`src/rtl/receiver.sv`:
```
// UART 8N1 receiver: synchronises RXD, samples each bit at mid-bit using CLKS_PER_BIT
// oversampling, and hands bytes to the host with a level ready / acknowledge handshake.
`timescale 1ns/1ps
module receiver #(
  parameter int CLKS_PER_BIT = 16
) (
  input  logic       clk,
  input  logic       reset,
  input  logic       RXD,
  output logic [7:0] rx_data,
  output logic       data_ready,
  input  logic       rd_ack,
  output logic       rd_busy,
  output logic       frame_err,
  output logic       overrun
);

  localparam int CNT_W = (CLKS_PER_BIT > 1) ? $clog2(CLKS_PER_BIT) : 1;
  localparam logic [CNT_W-1:0] HALF_LAST = CNT_W'(CLKS_PER_BIT / 2 - 1);
  localparam logic [CNT_W-1:0] BIT_LAST  = CNT_W'(CLKS_PER_BIT - 1);

  typedef enum logic [1:0] {
    IDLE  = 2'd0,
    START = 2'd1,
    DATA  = 2'd2,
    STOP  = 2'd3
  } state_t;

  state_t           state_q, state_d;
  logic             sync1_q, sync2_q, prev_q;
  logic [CNT_W-1:0] cnt_q, cnt_d;
  logic [2:0]       idx_q, idx_d;
  logic [7:0]       shift_q, shift_d;
  logic [7:0]       rx_data_q, rx_data_d;
  logic             ready_q, ready_d;
  logic             ovr_q, ovr_d;
  logic             ferr_q, ferr_d;
  logic             rx_fall;
  logic             half_hit, bit_hit;

  // Synchroniser flops reset high so a reset never looks like a start edge.
  always_ff @(posedge clk or negedge reset) begin
    if (!reset) begin
      sync1_q <= 1'b1;
      sync2_q <= 1'b1;
      prev_q  <= 1'b1;
    end else begin
      sync1_q <= RXD;
      sync2_q <= sync1_q;
      prev_q  <= sync2_q;
    end
  end

  assign rx_fall  = prev_q & ~sync2_q;
  assign half_hit = (cnt_q == HALF_LAST);
  assign bit_hit  = (cnt_q == BIT_LAST);

  always_ff @(posedge clk or negedge reset) begin
    if (!reset) begin
      state_q <= IDLE;
    end else begin
      state_q <= state_d;
    end
  end

  always_comb begin
    state_d = state_q;
    case (state_q)
      IDLE:    if (rx_fall) state_d = START;
      START:   if (half_hit) state_d = sync2_q ? IDLE : DATA;
      DATA:    if (bit_hit && (idx_q == 3'd7)) state_d = STOP;
      STOP:    if (bit_hit) state_d = IDLE;
      default: state_d = IDLE;
    endcase
  end

  always_comb begin
    rd_busy = (state_q != IDLE);
  end

  always_comb begin
    cnt_d     = cnt_q;
    idx_d     = idx_q;
    shift_d   = shift_q;
    rx_data_d = rx_data_q;
    ready_d   = ready_q;
    ovr_d     = ovr_q;
    ferr_d    = 1'b0;

    // An acknowledge only counts while a byte is pending; a good stop below overrides ready.
    if (rd_ack && ready_q) begin
      ready_d = 1'b0;
      ovr_d   = 1'b0;
    end

    case (state_q)
      IDLE: begin
        cnt_d = '0;
        idx_d = 3'd0;
      end
      START: begin
        if (half_hit) begin
          cnt_d = '0;
          idx_d = 3'd0;
        end else begin
          cnt_d = cnt_q + CNT_W'(1);
        end
      end
      DATA: begin
        if (bit_hit) begin
          cnt_d          = '0;
          shift_d[idx_q] = sync2_q;
          idx_d          = idx_q + 3'd1;
        end else begin
          cnt_d = cnt_q + CNT_W'(1);
        end
      end
      STOP: begin
        if (bit_hit) begin
          cnt_d = '0;
          if (sync2_q) begin
            rx_data_d = shift_q;
            ready_d   = 1'b1;
            if (ready_q && !rd_ack) ovr_d = 1'b1;
          end else begin
            ferr_d = 1'b1;
          end
        end else begin
          cnt_d = cnt_q + CNT_W'(1);
        end
      end
      default: begin
        cnt_d = '0;
        idx_d = 3'd0;
      end
    endcase
  end

  always_ff @(posedge clk or negedge reset) begin
    if (!reset) begin
      cnt_q     <= '0;
      idx_q     <= 3'd0;
      shift_q   <= 8'h00;
      rx_data_q <= 8'h00;
      ready_q   <= 1'b0;
      ovr_q     <= 1'b0;
      ferr_q    <= 1'b0;
    end else begin
      cnt_q     <= cnt_d;
      idx_q     <= idx_d;
      shift_q   <= shift_d;
      rx_data_q <= rx_data_d;
      ready_q   <= ready_d;
      ovr_q     <= ovr_d;
      ferr_q    <= ferr_d;
    end
  end

  assign rx_data    = rx_data_q;
  assign data_ready = ready_q;
  assign overrun    = ovr_q;
  assign frame_err  = ferr_q;

endmodule
```
`config.mk`:
```
export PLATFORM = asap7
export DESIGN_NAME = receiver
export DESIGN_NICKNAME = d
export VERILOG_FILES = /design/src/rtl/receiver.sv
export SDC_FILE = /design/constraint.sdc
export NUM_CORES = 1
export LEC_CHECK = 0
export BUFFER_PORTS_ARGS = -buffer_cell BUFx3_ASAP7_75t_R
export CORE_ASPECT_RATIO = 2
export CORE_MARGIN = 1.2
export CORE_UTILIZATION = 53
export CORNER = BC
export CTS_CLUSTER_SIZE = 16
export DETAILED_ROUTE_END_ITERATION = 7
export HOLD_SLACK_MARGIN = 5.0
export MAX_ROUTING_LAYER = M5
export PLACE_DENSITY_LB_ADDON = 0.15
export SLEW_MARGIN = 20
export SYNTH_ARGS = -nofsm -noshare
export SYNTH_HDL_FRONTEND = slang
export SYNTH_SLANG_ARGS = --single-unit
```
`constraint.sdc`:
```
# times in ps, capacitances in fF
create_clock -name clk -period 190 [get_ports clk]
set_clock_uncertainty 5 [all_clocks]
set_input_delay 9.5 -clock clk [delete_from_list [all_inputs] [get_ports clk]]
set_output_delay 9.5 -clock clk [all_outputs]
set_load 5 [all_outputs]
```
After elaboration in Yosys (flattened, before gate mapping)
Index checks and enable logic that the tools add are counted.
- add/sub/neg operators: 2
- order comparisons: 2
- equality and inequality tests: 11
- multiplexer cells: 27
- bitwise gates (word level): 2
- reductions and logical operators: 13
- operator list (kind ; number):
    $mux 1 ; 13
    $pmux 4 s3 ; 1
    $mux 2 ; 5
    $ne 2x2->1 const B ; 5
    $pmux 3 s3 ; 1
    $bwmux 8 ; 1
    $mux 4 ; 2
    $pmux 2 s4 ; 1
    $mux 3 ; 2
    $reduce_and 3->1 ; 2
    $add 4x1->4 const B ; 1
    $eq 2x2->1 const B ; 2
    $eq 4x3->1 const B ; 1
    $eq 4x4->1 const B ; 1
    $logic_and 1x1->1 ; 4
    $lt 3x4->1 const B ; 1
    $reduce_and 4->1 ; 1
    $add 3x1->3 const B ; 1
    $demux 1 s3 ; 1
    $eq 3x3->1 const B ; 1
    $ge 3x1->1 const B ; 1
    $reduce_bool 3->1 ; 1
    $eq 2x1->1 const B ; 1
    $logic_not 2->1 ; 1
    6 further kinds ; 6
- register bits: 31
- input bits: 4
- logic and storage cells: 68

Longest topological paths before layout
- depth in word-level cells: 6
- depth in mapped cells: 6

Worst setup path before layout
OpenSTA, ideal clock, no wires.
- kind: register to register
- start point: reg cnt_q[0]
- end point: reg ready_q, in the netlist data_ready
- library setup time: 14.8 ps
- arrival: 173.3 ps
- required time: 170.2 ps
- path slack: -3.0 ps
- cell stages (with the launch flop): 6
- buffers on the path: 1
- period minus slack after synthesis: 193.0 ps
- cells stage by stage: DFFASRHQNx1 > OR4x2 > BUFx6f > OR3x4 > NOR2x2 > AO21x1
- cells in the longest elaborated chain, start to end: 3
- ends and longest elaborated chain (element ; line ; RTL):
    start: declaration ; 31 ; logic [CNT_W-1:0] cnt_q, cnt_d;
    start signal: assignment ; 149 ; cnt_q <= cnt_d;
    $eq 4x4->1 ; 56 ; assign bit_hit = (cnt_q == BIT_LAST);
    $mux 1 ; 119 ; if (bit_hit) begin
    $mux 1 ; 96 ; case (state_q)
    net ready_d ; 35 ; logic ready_q, ready_d;
    end signal: assignment ; 153 ; ready_q <= ready_d;
    end: declaration ; 35 ;
The timed path passes the listed nets, and every way through them passes these cells.
A chain may end at the register's enable or synchronous reset.

Worst setup path in the final report
- start point: reg cnt_q[0]
- end point: reg shift_q[6]
- cells in the longest elaborated chain, start to end: 2
- ends and longest elaborated chain (element ; line ; RTL):
    $eq 4x4->1 ; 56 ;
    $reduce_and 2->1 (no source line) ; -- ;
    end signal: assignment ; 151 ; shift_q <= shift_d;
    end: declaration ; 33 ; logic [7:0] shift_q, shift_d;
Every way passes these cells.

==> reports/results.ini <==
[finish]
fin_nets=217
final_cell_count_no_fill=280
syn2layout_area_growth_pct=30.9
fill_cells=210
drive_gt1_share_pct=34.6
diodes=0

[power]
combPwrFrac_pct=44.7
switching_share_pct=37.8
power_frac_clock_pct=23.1
intPower_uw=611
total_leakage_power_uw=0.0137
p_switching_uw=371
p_per_area_nw_per_um2=34000
irDropWorstVdd_mv=13.1
p_seq_share_pct=32.3

[placed_design]
gp_congestion=0.553
dpl.hpwl_um=298
dp.cells=261
portBuffers=15
place_ws_ps=7.20

[worst_setup_path]
r2r_start=cnt_q[0]$_DFF_PN0_
setup.worst_path.class=register to register
reg2reg_slack_ps=3
crit_chain=OR4x2 -> OR4x2 -> OR3x1 -> AOI21x1
end_kind=register
max_stage_delay_ps=50
startpoint_type=register
cpMostUsedCell=OR4x2
worst_r2r_path_depth=4
critPathSlowestCell=DFFASRHQNx1
cp_max_fo=7
worstPathArrival_ps=206
cp.required_ps=208
r2r-end=shift_q[6]$_DFFE_PN0P_

[die]
start_util_pct=55.1
core_sq_um=39.9
num_io_pins=16
die_area_sq_um=80.1
fp.dieW_um=6.96
die_h_um=11.5
row_count=33

[clock_network]
clock-sinks=31
clock_path_buffers=2
cts.clk_slew.worst_paths_ps=22
clk_latency_ps=37
cts_setup_buffers=0
root_buffer=BUFx2
cts_tree=built
cts_resized=0
cts_htree_levels=2
cts_buffers=5

[job]
drv_cap=0

[drt]
ant_nets=0
m3_length_um=232
drt_pass1_iterations=3
drt_iter0_markers=16
routed_via_density=5.30
detail_route.wirelength_um=387
wire_per_inst_um=1.38
drc=0
route.vias.total=1485
drt-m2-wl_um=120
wl_m4_um=22

[logic_synthesis]
ys_warn_count=1
syn_inst=146
synth_cell_types=28
avgSynthCellArea_sq_um=0.151
synth_top_area_share_pct=53.4
syn_area_sq_um=22.0
synth_area_leader_cell=DFFASRHQNx1
yosysSeqAreaShare_pct=53.4
ys.flop_type=DFFASRHQNx1
async_flop_share_pct=100
synth_area_leaders=DFFASRHQNx1 53%, OAI21x1 5.8%, AND2x2 5.2%
ys_seq_elements=31

[timing]
max-slew-margin-rel_pct=66.1
setup-violations-final=0
finalCritPeriodShare_pct=98.7
rsz0062_at_grt=no
slew_viol_final=0
max_freq_mhz=5330
tightest_slew_ps=109
finalSetupTns_ps=0
worst_slack_ps=2.53
final_period_minus_worst_setup_slack_ps=187
finalHoldViolCount=0

[global_routing]
grt_pass1_vias=1495
grt_pass1_wl_um=671
grt_use_total_pct=8.42
grt_max_degree=32
grt_overflow_total=0

[worst_hold_path]
min_to=sync1_q$_DFF_PN1_
whs_path_depth=5
min-delay-start=RXD
hold_path.class=input port to register

[outcome]
outcome=complete, no violations

==> routing by layer <==
metal,global-route usage (%),part of all wire (%)
M6,-,0
M4,1.69,5.7
M7,-,0
M3,15.4,60
M2,11.1,31
M5,2.74,2.8
==> power groups by stage <==
| stage | Clock [uW] | Sequential [uW] | Combinational (uW) |
|---|---|---|---|
| after floorplan | 0 | 316 | 329 |
| after global placement | 0 | 317 | 427 |
| after detailed placement | 0 | 319 | 433 |
| after CTS | 229 | 313 | 438 |
| after global routing | 234 | 320 | 458 |
| final | 226 | 317 | 439 |
==> worst max path at each step <==
stage	startpoint	end	slack, ps	depth (start not counted)
floorplan	cnt_q[0]$_DFF_PN0_	data_ready$_DFF_PN0_	-1	5
global placement	cnt_q[2]$_DFF_PN0_	shift_q[6]$_DFFE_PN0P_	10	4
detailed placement	cnt_q[0]$_DFF_PN0_	shift_q[6]$_DFFE_PN0P_	7	4
CTS	cnt_q[0]$_DFF_PN0_	shift_q[6]$_DFFE_PN0P_	3	4
global route	cnt_q[0]$_DFF_PN0_	shift_q[6]$_DFFE_PN0P_	0.2	4
finish	cnt_q[0]$_DFF_PN0_	shift_q[6]$_DFFE_PN0P_	3	4
==> worst max-delay path: cells and delay by family, from the launching register on <==
kind / cells / cell delay (ps)
AOI/OAI and AO/OA: 1 / 9
DFF: 1 / 50
and+or+nand+nor: 3 / 108
==> metrics by stage <==
stage          utilization, %  hold slack (ps)  total power [uW]  cell area, sq um
4_1_cts                  71.7             5.12               979              28.6
2_1_floorplan               -            -21.3               644              23.3
3_3_place_gp             67.4             4.78               745              26.9
3_5_place_dp             67.4             4.88               752              26.9
6_report                 72.2             11.1               981              28.8
5_1_grt                  72.2             10.2              1010              28.8
==> layout by cell type (no fill, tap or decap), drive strengths merged <==
cell type / synthesis / layout
XOR2: 1 / 1
OR4: 5 / 6
OAI21: 11 / 11
AO32: 1 / 1
OA21: 7 / 7
NAND2: 8 / 8
AOI21: 9 / 9
AND2: 13 / 13
OR5: 2 / 2
NOR2: 4 / 4
AND4: 2 / 2
AO221: 1 / 1
AO21: 3 / 3
BUF: 7 / 44
TIEHI: 1 / 31
OR2: 2 / 2
OR3: 8 / 8
DFFASRHQN: 31 / 31
AND3: 3 / 3
INV: 24 / 24
NOR3: 1 / 1
AND5: 2 / 2
==> layout make-up <==
type	instances	area [sq um]	share of cell area (%)
Sequential cell	31	11.8	40.8
Tap cell	66	1.92	6.68
Clock buffer	8	1.06	3.69
Timing Repair Buffer	36	3.00	10.4
Inverter	24	1.08	3.74
Tie cell	31	1.36	4.70
Multi-Input combinational cell	84	8.65	30.0
==> registers in the layout, summed over array words and instances (netlist names) <==
name and count:
cnt_q 4, overrun 1, data_ready 1, idx_q 3, rx_data 8, shift_q 8
sync1_q 1, prev_q 1, state_q 2, sync2_q 1, frame_err 1
==> cell families after synthesis <==
group           count (synthesis)  synth area share, %
simple gates                   50                 21.9
compound gates                 32                 16.2
flops                          31                 53.4
buf+inv                        31                 7.62
xor+xnor                        1                0.728
other cells                     1                0.199
==> cell usage after synthesis, types with 2 or more instances <==
cell type and number:
NOR2x1 3, AND3x1 3, NAND2x1 8, OR4x2 3, OA21x2 7, OR2x2 2, INVx1 22, BUFx2 5
OR4x1 2, AO21x1 3, AND5x1 2, INVx2 2, AOI21x1 9, AND2x2 13, OR3x1 7, OR5x1 2
AND4x1 2, DFFASRHQNx1 31, OAI21x1 11
==> timing repair <==
item,4_1_cts,5_1_grt
endpoints found under the hold margin,34,1
endpoints found under the setup margin,0,4
hold buffers,9,1
Power figures use the tool's default switching activity.
